**config.mk**
```make
export PLATFORM = asap7
export DESIGN_NAME = fetch_aligner
export DESIGN_NICKNAME = d
export VERILOG_FILES = /design/src/rtl/fetch_pkg.sv /design/src/rtl/fetch_aligner_hw_fifo.sv /design/src/rtl/fetch_aligner.sv
export SDC_FILE = /design/constraint.sdc
export NUM_CORES = 1
export LEC_CHECK = 0
export BUFFER_PORTS_ARGS = -buffer_cell BUFx2_ASAP7_75t_R
export CAP_MARGIN = 30
export CORE_ASPECT_RATIO = 0.5
export CORE_MARGIN = 1.5
export CORE_UTILIZATION = 25
export CORNER = TC
export DETAILED_ROUTE_END_ITERATION = 6
export HOLD_SLACK_MARGIN = 8.0
export PLACE_DENSITY = 0.55
export REMOVE_ABC_BUFFERS = 1
export SKIP_LAST_GASP = 1
export SLEW_MARGIN = 10
export SYNTH_ARGS = -nofsm -noshare
export SYNTH_HDL_FRONTEND = slang
export SYNTH_SLANG_ARGS = --single-unit
```
**constraint.sdc**
```tcl
# times in ps, capacitances in fF
create_clock -name clk -period 620 [get_ports clk]
set_input_delay 62 -clock clk [delete_from_list [all_inputs] [get_ports clk]]
set_output_delay 62 -clock clk [all_outputs]
set_load 1 [all_outputs]
```
**src/rtl/fetch_pkg.sv**
```systemverilog
// Shared types and helpers for the RV32IC fetch/align front end.
package fetch_pkg;

    localparam int unsigned HW_W = 16;
    localparam int unsigned XLEN = 32;

    typedef enum logic [1:0] {
        IDLE = 2'd0,
        RUN  = 2'd1,
        WAIT = 2'd2,
        DROP = 2'd3
    } fetch_state_t;

    // One aligned instruction as presented to the decoder
    typedef struct packed {
        logic [XLEN-1:0] inst;
        logic [XLEN-1:0] pc;
        logic            compressed;
    } fetch_inst_t;

    // RVC encodings are every halfword whose two low bits are not 2'b11
    function automatic logic is_compressed(input logic [HW_W-1:0] hw);
        return (hw & HW_W'(3)) != HW_W'(3);
    endfunction

endpackage

```
**src/rtl/fetch_aligner_hw_fifo.sv**
```systemverilog
// Halfword circular buffer: pushes and pops 0, 1 or 2 halfwords per cycle.
module hw_fifo
    import fetch_pkg::*;
#(
    parameter int unsigned DEPTH = 4,
    localparam int unsigned CW   = $clog2(DEPTH) + 1
) (
    input  logic            clk,
    input  logic            rst,
    input  logic            flush_i,
    input  logic [1:0]      push_cnt_i,
    input  logic [HW_W-1:0] push_hw0_i,
    input  logic [HW_W-1:0] push_hw1_i,
    input  logic [1:0]      pop_cnt_i,
    output logic [CW-1:0]   count_o,
    output logic [HW_W-1:0] hw0_c_o,
    output logic [HW_W-1:0] hw1_c_o
);

    localparam int unsigned PW = $clog2(DEPTH);

    logic [HW_W-1:0] mem_q [DEPTH];
    logic [PW-1:0]   rd_ptr_q, rd_ptr_d;
    logic [PW-1:0]   wr_ptr_q, wr_ptr_d;
    logic [CW-1:0]   count_q, count_d;

    // Pointer and occupancy update; flush empties the buffer
    always_comb begin
        rd_ptr_d = rd_ptr_q;
        wr_ptr_d = wr_ptr_q;
        count_d  = count_q;
        if (flush_i) begin
            rd_ptr_d = '0;
            wr_ptr_d = '0;
            count_d  = '0;
        end else begin
            rd_ptr_d = rd_ptr_q + PW'(pop_cnt_i);
            wr_ptr_d = wr_ptr_q + PW'(push_cnt_i);
            count_d  = count_q + CW'(push_cnt_i) - CW'(pop_cnt_i);
        end
    end

    // Pointer/count registers
    always_ff @(posedge clk or posedge rst) begin
        if (rst) begin
            rd_ptr_q <= '0;
            wr_ptr_q <= '0;
            count_q  <= '0;
        end else begin
            rd_ptr_q <= rd_ptr_d;
            wr_ptr_q <= wr_ptr_d;
            count_q  <= count_d;
        end
    end

    // Storage writes; lower halfword lands first
    always_ff @(posedge clk) begin
        if (!flush_i) begin
            if (push_cnt_i != 2'd0) begin
                mem_q[wr_ptr_q] <= push_hw0_i;
            end
            if (push_cnt_i == 2'd2) begin
                mem_q[wr_ptr_q + PW'(1)] <= push_hw1_i;
            end
        end
    end

    assign count_o = count_q;
    assign hw0_c_o = mem_q[rd_ptr_q];
    assign hw1_c_o = mem_q[rd_ptr_q + PW'(1)];

endmodule

```
**src/rtl/fetch_aligner.sv**
```systemverilog
// Fetch FSM, fetch/instruction PC tracking and redirect/stale-drop handling.
module fetch_aligner
    import fetch_pkg::*;
#(
    parameter logic [31:0] RESET_PC = 32'h0000_0000,
    parameter int unsigned HW_DEPTH = 4
) (
    input  logic        clk,
    input  logic        rst,
    output logic        imem_req_valid,
    input  logic        imem_req_ready,
    output logic [31:0] imem_req_addr,
    input  logic        imem_rsp_valid,
    input  logic [31:0] imem_rsp_data,
    input  logic        redirect_valid,
    input  logic [31:0] redirect_pc,
    output logic        inst_valid,
    input  logic        inst_ready,
    output logic [31:0] inst,
    output logic [31:0] inst_pc,
    output logic        c_inst_flag
);

    localparam int unsigned CW = $clog2(HW_DEPTH) + 1;

    fetch_state_t    state_q, state_d;
    logic [31:0]     fetch_pc_q, fetch_pc_d;
    logic [31:0]     inst_pc_q, inst_pc_d;
    logic [CW-1:0]   count;
    logic [HW_W-1:0] hw0, hw1;
    logic [HW_W-1:0] push_hw0, push_hw1;
    logic [1:0]      push_cnt, pop_cnt;
    logic            flush;
    logic            head_c;
    logic            can_req;
    fetch_inst_t     out_pkt;

    hw_fifo #(
        .DEPTH (HW_DEPTH)
    ) u_hw_fifo (
        .clk        (clk),
        .rst        (rst),
        .flush_i    (flush),
        .push_cnt_i (push_cnt),
        .push_hw0_i (push_hw0),
        .push_hw1_i (push_hw1),
        .pop_cnt_i  (pop_cnt),
        .count_o    (count),
        .hw0_c_o    (hw0),
        .hw1_c_o    (hw1)
    );

    // A request is only issued when a full word is guaranteed to fit
    assign can_req = (count <= CW'(HW_DEPTH - 2));

    // Next-state, buffer control and decoder-facing outputs
    always_comb begin
        state_d    = state_q;
        fetch_pc_d = fetch_pc_q;
        inst_pc_d  = inst_pc_q;
        push_cnt   = 2'd0;
        push_hw0   = imem_rsp_data[15:0];
        push_hw1   = imem_rsp_data[31:16];
        pop_cnt    = 2'd0;
        flush      = 1'b0;

        head_c         = is_compressed(hw0);
        inst_valid     = head_c ? (count >= CW'(1)) : (count >= CW'(2));
        imem_req_valid = (state_q == RUN) && can_req && !redirect_valid;
        imem_req_addr  = fetch_pc_q & 32'hFFFF_FFFC;

        out_pkt.inst       = '0;
        out_pkt.pc         = inst_pc_q;
        out_pkt.compressed = 1'b0;
        if (inst_valid) begin
            out_pkt.inst       = head_c ? {16'h0000, hw0} : {hw1, hw0};
            out_pkt.compressed = head_c;
        end

        if (inst_valid && inst_ready) begin
            pop_cnt   = head_c ? 2'd1 : 2'd2;
            inst_pc_d = inst_pc_q + (head_c ? 32'd2 : 32'd4);
        end

        case (state_q)
            IDLE: state_d = RUN;
            RUN: begin
                if (imem_req_valid && imem_req_ready) begin
                    state_d = WAIT;
                end
            end
            WAIT: begin
                if (imem_rsp_valid) begin
                    state_d = RUN;
                    // After an odd-halfword redirect the lower half precedes the target
                    if (fetch_pc_q[1]) begin
                        push_cnt = 2'd1;
                        push_hw0 = imem_rsp_data[31:16];
                    end else begin
                        push_cnt = 2'd2;
                    end
                    fetch_pc_d = (fetch_pc_q & 32'hFFFF_FFFC) + 32'd4;
                end
            end
            DROP: begin
                if (imem_rsp_valid) begin
                    state_d = RUN;
                end
            end
            default: state_d = IDLE;
        endcase

        // Redirect overrides push/pop; an in-flight response must then be dropped
        if (redirect_valid) begin
            flush      = 1'b1;
            push_cnt   = 2'd0;
            pop_cnt    = 2'd0;
            fetch_pc_d = redirect_pc & 32'hFFFF_FFFE;
            inst_pc_d  = redirect_pc & 32'hFFFF_FFFE;
            if ((state_q == WAIT || state_q == DROP) && !imem_rsp_valid) begin
                state_d = DROP;
            end else begin
                state_d = RUN;
            end
        end
    end

    assign inst        = out_pkt.inst;
    assign inst_pc     = out_pkt.pc;
    assign c_inst_flag = out_pkt.compressed;

    // State and PC registers
    always_ff @(posedge clk or posedge rst) begin
        if (rst) begin
            state_q    <= IDLE;
            fetch_pc_q <= RESET_PC;
            inst_pc_q  <= RESET_PC;
        end else begin
            state_q    <= state_d;
            fetch_pc_q <= fetch_pc_d;
            inst_pc_q  <= inst_pc_d;
        end
    end

endmodule

```
==> reports/results.txt, run 1 <==
Pre-CTS setup slack: 124 ps
Longest Clk Path Bufs: 2
First-pass GRT wire length: 5390 um
Vias per Instance: 7.82
Slew margin rel.: 47.9%
Layout Skew: 8.83 ps
Crit path launch type: register
Die span in x: 34.8 um
Vias in the first global route: 9525
Fin crit period: 575 ps
Clock slew at reported path FFs: 13 ps
Netlist cell types: 41
Worst Hold Launch: imem_rsp_data[27]
YS warnings: 1
Async SR Flop Fraction: 52.6%
Drt pass-1 iters: 4
Most frequent cells in the layout: 179 x BUFx2, 146 x INVx1, 71 x DFFASRHQNx1, 71 x TIEHIx1, 69 x NAND2x1
Inst Count DP: 1253
Most common cell after layout, fill and taps aside: BUFx2
Final period util: 92.7%
Post-route ant nets: 0
Vias: 10165
CTS tree: done
Worst endpoint data arrival time: 513 ps
Design Area, Final: 150 um^2
Reg-to-reg slack, setup: 126 ps
Critical Path End Type: output pin
Synthesis-stage register bit count: 135
GRT Total Usage: 6.50%
Layout area overhead: 18.7%
Hold worst-path end: u_hw_fifo.mem_q[0][11]
Final Net Count: 1214
Die H: 18.9 um
H-Tree Depth: 4
Final WS setup: 45.2 ps
Inserted Clock Buffers: 17
Die ar.: 659 um^2
Worst endpoint required time: 558 ps
LEAKAGE: 121 nW
Largest net degree at the start of global routing: 73
# setup viols final: 0
Fraction of layout instances using a drive strength above 1: 44.3%
Max Slew Vio Count: 0
Synth Cell Area: 127 um^2
RSZ-0062 raised after global routing: no
Placer Congestion: 0.553
Seq/Total Area, Yosys: 36.0%
Worst skew pair latency: 82 ps
Max VDD drop: 2.48 mV
Worst hold path type: input port to register
Cells after Synth: 951
Highest clock rate: 1.74 GHz
Wirelength, routed: 3660 um
Worst-Margin Slew: 167 ps
Most common flop cell mapped by yosys: DFFASRHQNx1
Pwr Density: 7380 mW/mm^2
Syn_area_per_cell: 0.133 um^2
Placed instance area: 140 um^2
Reg-to-reg critical path startpoint: u_hw_fifo.rd_ptr_q[1]
Rows: 58
Fin Setup TNS: 0 ps
CTS Root Cell: BUFx8
Critical path class: register to output pin
DRC viols: 0
Initial Utilization: 25.4%
Worst r2r dst: inst_pc[27]
Overflow after GRT: 0
I/O Buffers: 164
Hold Crit Depth: 2
Max FO, Critical Path: 34
Ports: 169
# diodes: 0
HPWL after DPL: 2520 um
Post-CTS Setup Bufs: 0
Final Core Density: 30.2%
Post-route insts no fill: 1300
Synth top area share: 21.2%
Wire per inst: 2.81 um
Worst r2r path cells: 8
Top area cells in the synthesized netlist: DFFASRHQNx1 21%, DFFHQNx1 15%, AO222x2 8.1%, OA211x2 6.2%, BUFx2 5.1%
Core Area: 498 um^2
Synth area leader: DFFASRHQNx1
Status: finished clean
Final hold vios: 0
Max Cap Viol: 0
Sinks on the clock net: 135
First DRT Iteration DRCs: 298
[synth_stat cells, types with 23 or more instances]
cell type	n
DFFHQNx1	64
OA211x2	67
BUFx2	89
AND2x2	48
NAND2x1	69
INVx1	147
DFFASRHQNx1	71
AO31x2	23
AO222x2	59
OA21x2	36
OR3x1	34
NOR2x1	31
AO21x1	46
[report_power, final]
group | internal, W | switching, W
logic | 0.000177 | 0.000180
registers | 0.000294 | 0.0000394
clock network | 0.000288 | 0.000130
[registers in the layout, summed over array words and instances, names as in the netlist]
signal              flops
state_q                 2
u_hw_fifo.rd_ptr_q      2
u_hw_fifo.mem_q        64
u_hw_fifo.wr_ptr_q      2
u_hw_fifo.count_o       3
fetch_pc_q             31
inst_pc                31
[layout make-up]
class / instances / area, um^2
clock buffers: 27 / 8.25
clock inverters: 4 / 0.365
fillers: 2253 / 348
inverters: 149 / 6.56
multi-input cells: 571 / 67.5
flip-flops and latches: 135 / 45.6
well taps: 146 / 4.26
tie cells: 74 / 3.24
repair buffers: 194 / 14.6
[worst max path at each step]
| stage | depth (start not counted) | start | endpoint |
|---|---|---|---|
| global placement | 8 | u_hw_fifo.rd_ptr_q[1] | inst[10] |
| global route | 8 | u_hw_fifo.rd_ptr_q[1] | inst[9] |
| detailed placement | 8 | u_hw_fifo.rd_ptr_q[1] | inst[10] |
| finish | 8 | u_hw_fifo.rd_ptr_q[1] | inst[9] |
| floorplan | 9 | u_hw_fifo.rd_ptr_q[0] | u_hw_fifo.count_o[2] |
| CTS | 8 | u_hw_fifo.rd_ptr_q[1] | inst[10] |
[through the flow]
step	total power [W]	hold WS, ps
floorplan	0.000627	66.8
global placement	0.000691	73.1
detailed placement	0.000695	72.6
CTS	0.00111	8.16
global route	0.00114	8.39
finish	0.00111	9.65
[per-layer routing]
metal / vias to the layer above / GRT usage (%) / wire length (um)
M6: 4 / 0 / 0
M5: 4 / 2.68 / 224
M1: 3663 / - / -
M4: 212 / 1.94 / 260
M3: 637 / 14.7 / 1960
M2: 5645 / 12.0 / 1210
M7: - / 0.120 / 4
[logic make-up (layout without fill, tap and decap cells)]
kind of cell | after synthesis | count (layout) | synth area share (%)
and+or+nand+nor | 258 | 258 | 18.6
buffers and inverters | 243 | 374 | 10.7
adders and majority gates | 2 | 2 | 0.322
AOI/OAI and AO/OA | 284 | 284 | 30.9
DFF | 135 | 135 | 36.0
xor gates and xnor gates | 27 | 27 | 3.46
other | 2 | 74 | 0.0691
[what timing repair did]
item,CTS,global route
hold endpoints to repair,7,8
hold buffers,7,8
resized for setup,0,0
[critical path, stage by stage (launching register included)]
cell and delay, ps:
DFFASRHQNx1 55, BUFx3 44, INVx1 76, AO211x2 54, AOI22x1 37, OAI21x1 64, BUFx3 46, OA21x2 26
BUFx2 19
Note: power is estimated with default switching activity, not from simulation.
==> inputs of run 2 (changes only) <==
- clock period: 620 -> 550 ps (I/O delays scaled with it)
==> run 2 against run 1 <==
Net effect: register-to-register slack worse by 17 ps; flip-flop and latch count stayed put; global-route usage hardly changed; clock power is 1% higher; critical endpoint is now inst[15]; largest power group unchanged.
==> reports/results.txt, run 2 (synthesis results as in run 1) <==
Status: finished clean
Inserted Clock Buffers: 17 (unchanged)
Layout area overhead: 20.7%
Ports: 169 (unchanged)
Hold Crit Depth: 3 (+1)
Overflow after GRT: 0 (unchanged)
Max VDD drop: 3.06 mV (+23%)
First DRT Iteration DRCs: 300 (+0.67%)
CP Buf/Inv Count: 3 (-1)
Max FO, Critical Path: 15 (-56%)
Wire per inst: 2.69 um (-4.5%)
Delay-heaviest family, CP: compound AO/OA/AOI/OAI gates
Vias in the first global route: 9669 (+1.5%)
Max reg flops: 64 (unchanged)
Vias: 10385 (+2.2%)
Most common cell after layout, fill and taps aside: BUFx2
Final period util: 95.1%
Wirelength, routed: 3630 um (-0.74%)
# setup viols final: 0 (unchanged)
Die ar.: 659 um^2 (unchanged)
Worst hold path type: input port to register
Comb power frac: 33.9% (+1.6 points)
Reg-to-reg slack, setup: 110 ps (-17 ps)
Placed instance area: 140 um^2 (+0.10%)
HPWL after DPL: 2530 um (+0.47%)
Critical Path End Type: output pin
Clock slew at reported path FFs: 12 ps (about the same)
Pwr Density: 7920 mW/mm^2 (+7.3%)
Layout Skew: 6.76 ps (-2.07 ps)
Clock Power Share: 34.9% (-2.8 points)
Sequential share of power: 31.2% (+1.1 points)
Design Area, Final: 153 um^2 (+1.7%)
Max Slew Vio Count: 0 (unchanged)
Highest clock rate: 1.91 GHz
Routed wl M3: 1970 um (+0.41%)
Reg-to-reg critical path startpoint: u_hw_fifo.rd_ptr_q[0]
Pre-CTS setup slack: 107 ps (-17.4 ps)
GRT Total Usage: 6.49% (-0.0069 points)
Worst r2r path cells: 7 (-1)
# diodes: 0 (unchanged)
Hold worst-path end: inst_pc[2]
Largest net degree at the start of global routing: 72 (-1.4%)
H-Tree Depth: 4 (unchanged)
Worst Hold Launch: redirect_pc[2]
Most flop-heavy register: u_hw_fifo.mem_q
Final Net Count: 1264 (+4.1%)
Critical path class: register to output pin
RSZ-0062 raised after global routing: no
Fill cells: 2262 (+0.40%)
P_sw: 0.000390 W (+12%)
Initial Utilization: 25.4% (unchanged)
I/O Buffers: 164 (unchanged)
CTS tree: done
Power after layout: 0.00121 W (+9.2%)
Critical Path, Cell by Cell: INVx2, AO211x2, AOI22x1, OAI21x1, BUFx3, OA21x2, BUFx2
CP peak stage delay: 84 ps (+8 ps)
Slew margin rel.: 32.9% (-15 points)
Worst endpoint required time: 495 ps (-63 ps)
Drt pass-1 iters: 4 (unchanged)
Worst endpoint data arrival time: 468 ps (-45 ps)
Switch share: 32.2% (+0.67 points)
Most frequent cells in the layout: 233 x BUFx2, 146 x INVx1, 71 x DFFASRHQNx1, 71 x TIEHIx1, 69 x NAND2x1
M2 wire length: 1280 um (+6.1%)
Final hold vios: 0 (unchanged)
Sinks on the clock net: 135 (unchanged)
Die span in x: 34.8 um (unchanged)
First-pass GRT wire length: 5390 um (about the same)
Fraction of layout instances using a drive strength above 1: 46.6% (+2.4 points)
Vias per Instance: 7.69 (-1.7%)
Max Cap Viol: 0 (unchanged)
Crit path launch type: register
LEAKAGE: 122 nW (+1.5%)
Fin crit period: 523 ps
Crit-path slowest cell: DFFASRHQNx1
Worst skew pair latency: 79 ps (-3 ps)
Post-route ant nets: 0 (unchanged)
Worst-Margin Slew: 215 ps (+47.9 ps)
Core Area: 498 um^2 (unchanged)
Die H: 18.9 um (unchanged)
Worst r2r dst: inst_pc[15]
Pint: 0.000821 W (+8.1%)
Resized cells post-CTS: 0 (unchanged)
Final WS setup: 26.8 ps (-18.4 ps)
DRC viols: 0 (unchanged)
Placer Congestion: 0.544 (-1.7%)
Longest Clk Path Bufs: 2 (unchanged)
M4 routed WL: 192 um (-26%)
CTS Root Cell: BUFx8
Rows: 58 (unchanged)
run 2: changes by cell type in the layout (fill, tap and decap cells not counted):
cell	previous run	this run
BUFx2	179	233
INVx3	2	5
BUFx24	5	3
BUFx10	2	1
BUFx16f	17	16
BUFx4f	3	2
BUFx6f	0	1
INVx5	1	0
INVx6	1	0
run 2: routing by layer:
layer  track usage, %  share of wire [%]
M2               12.7                 35
M3               14.9                 54
M4               1.59                5.3
M5               2.17                5.3
M6                  0                  0
M7                  0                  0
run 2: worst max-delay path by stage:
stage,from,endpoint,slack [ps],cells past startpoint
after floorplan,u_hw_fifo.rd_ptr_q[0],u_hw_fifo.count_o[2],-349,9
after CTS,u_hw_fifo.rd_ptr_q[0],inst[15],20,7
after detailed placement,u_hw_fifo.rd_ptr_q[0],inst[15],107,7
after global placement,u_hw_fifo.rd_ptr_q[0],inst[15],107,7
final,u_hw_fifo.rd_ptr_q[0],inst[15],27,7
after global routing,u_hw_fifo.rd_ptr_q[0],inst[13],5,7
run 2: final cells by class:
type / count / area (um^2) / area share, %
Tie cell: 74 / 3.24 / 2.12
Tap cell: 146 / 4.26 / 2.78
Sequential cell: 135 / 45.6 / 29.8
Inverter: 149 / 6.56 / 4.29
Clock inverter: 5 / 0.365 / 0.238
Multi-Input combinational cell: 571 / 67.5 / 44.1
Clock buffer: 27 / 7.35 / 4.81
Timing Repair Buffer: 244 / 18.1 / 11.8
run 2: worst reg2reg max path, stage by stage, from the launching register on:
cell and delay, ps:
DFFASRHQNx1 84, INVx2 53, AO211x2 48, AO22x1 32, BUFx3 35, AOI211x1 76
AND5x1 58, OR4x2 45
run 2: power groups by stage:
stage               Clock [W]  Combinational, W  Sequential, W
floorplan                   0          0.000307       0.000399
global placement            0          0.000399       0.000382
detailed placement          0          0.000403       0.000383
CTS                  0.000427          0.000413       0.000378
global route         0.000436          0.000432       0.000381
finish               0.000423          0.000411       0.000377
run 2: stage by stage:
step	hold WS, ps	utilization, %	TNS [ps]	cells
6_report	13.3	30.7	0	1351
5_1_grt	9.43	30.7	0	1351
4_1_cts	8.47	30.7	0	1350
3_5_place_dp	73.4	28.2	0	1254
3_3_place_gp	73.2	28.2	0	1254
2_1_floorplan	59.8	-	-16708	929
run 2: repair_timing:
action / CTS / global route
setup buffers: 0 / 0
hold buffers: 64 / 1
endpoints found under the hold margin: 94 / 1
setup endpoints to repair: 0 / 0
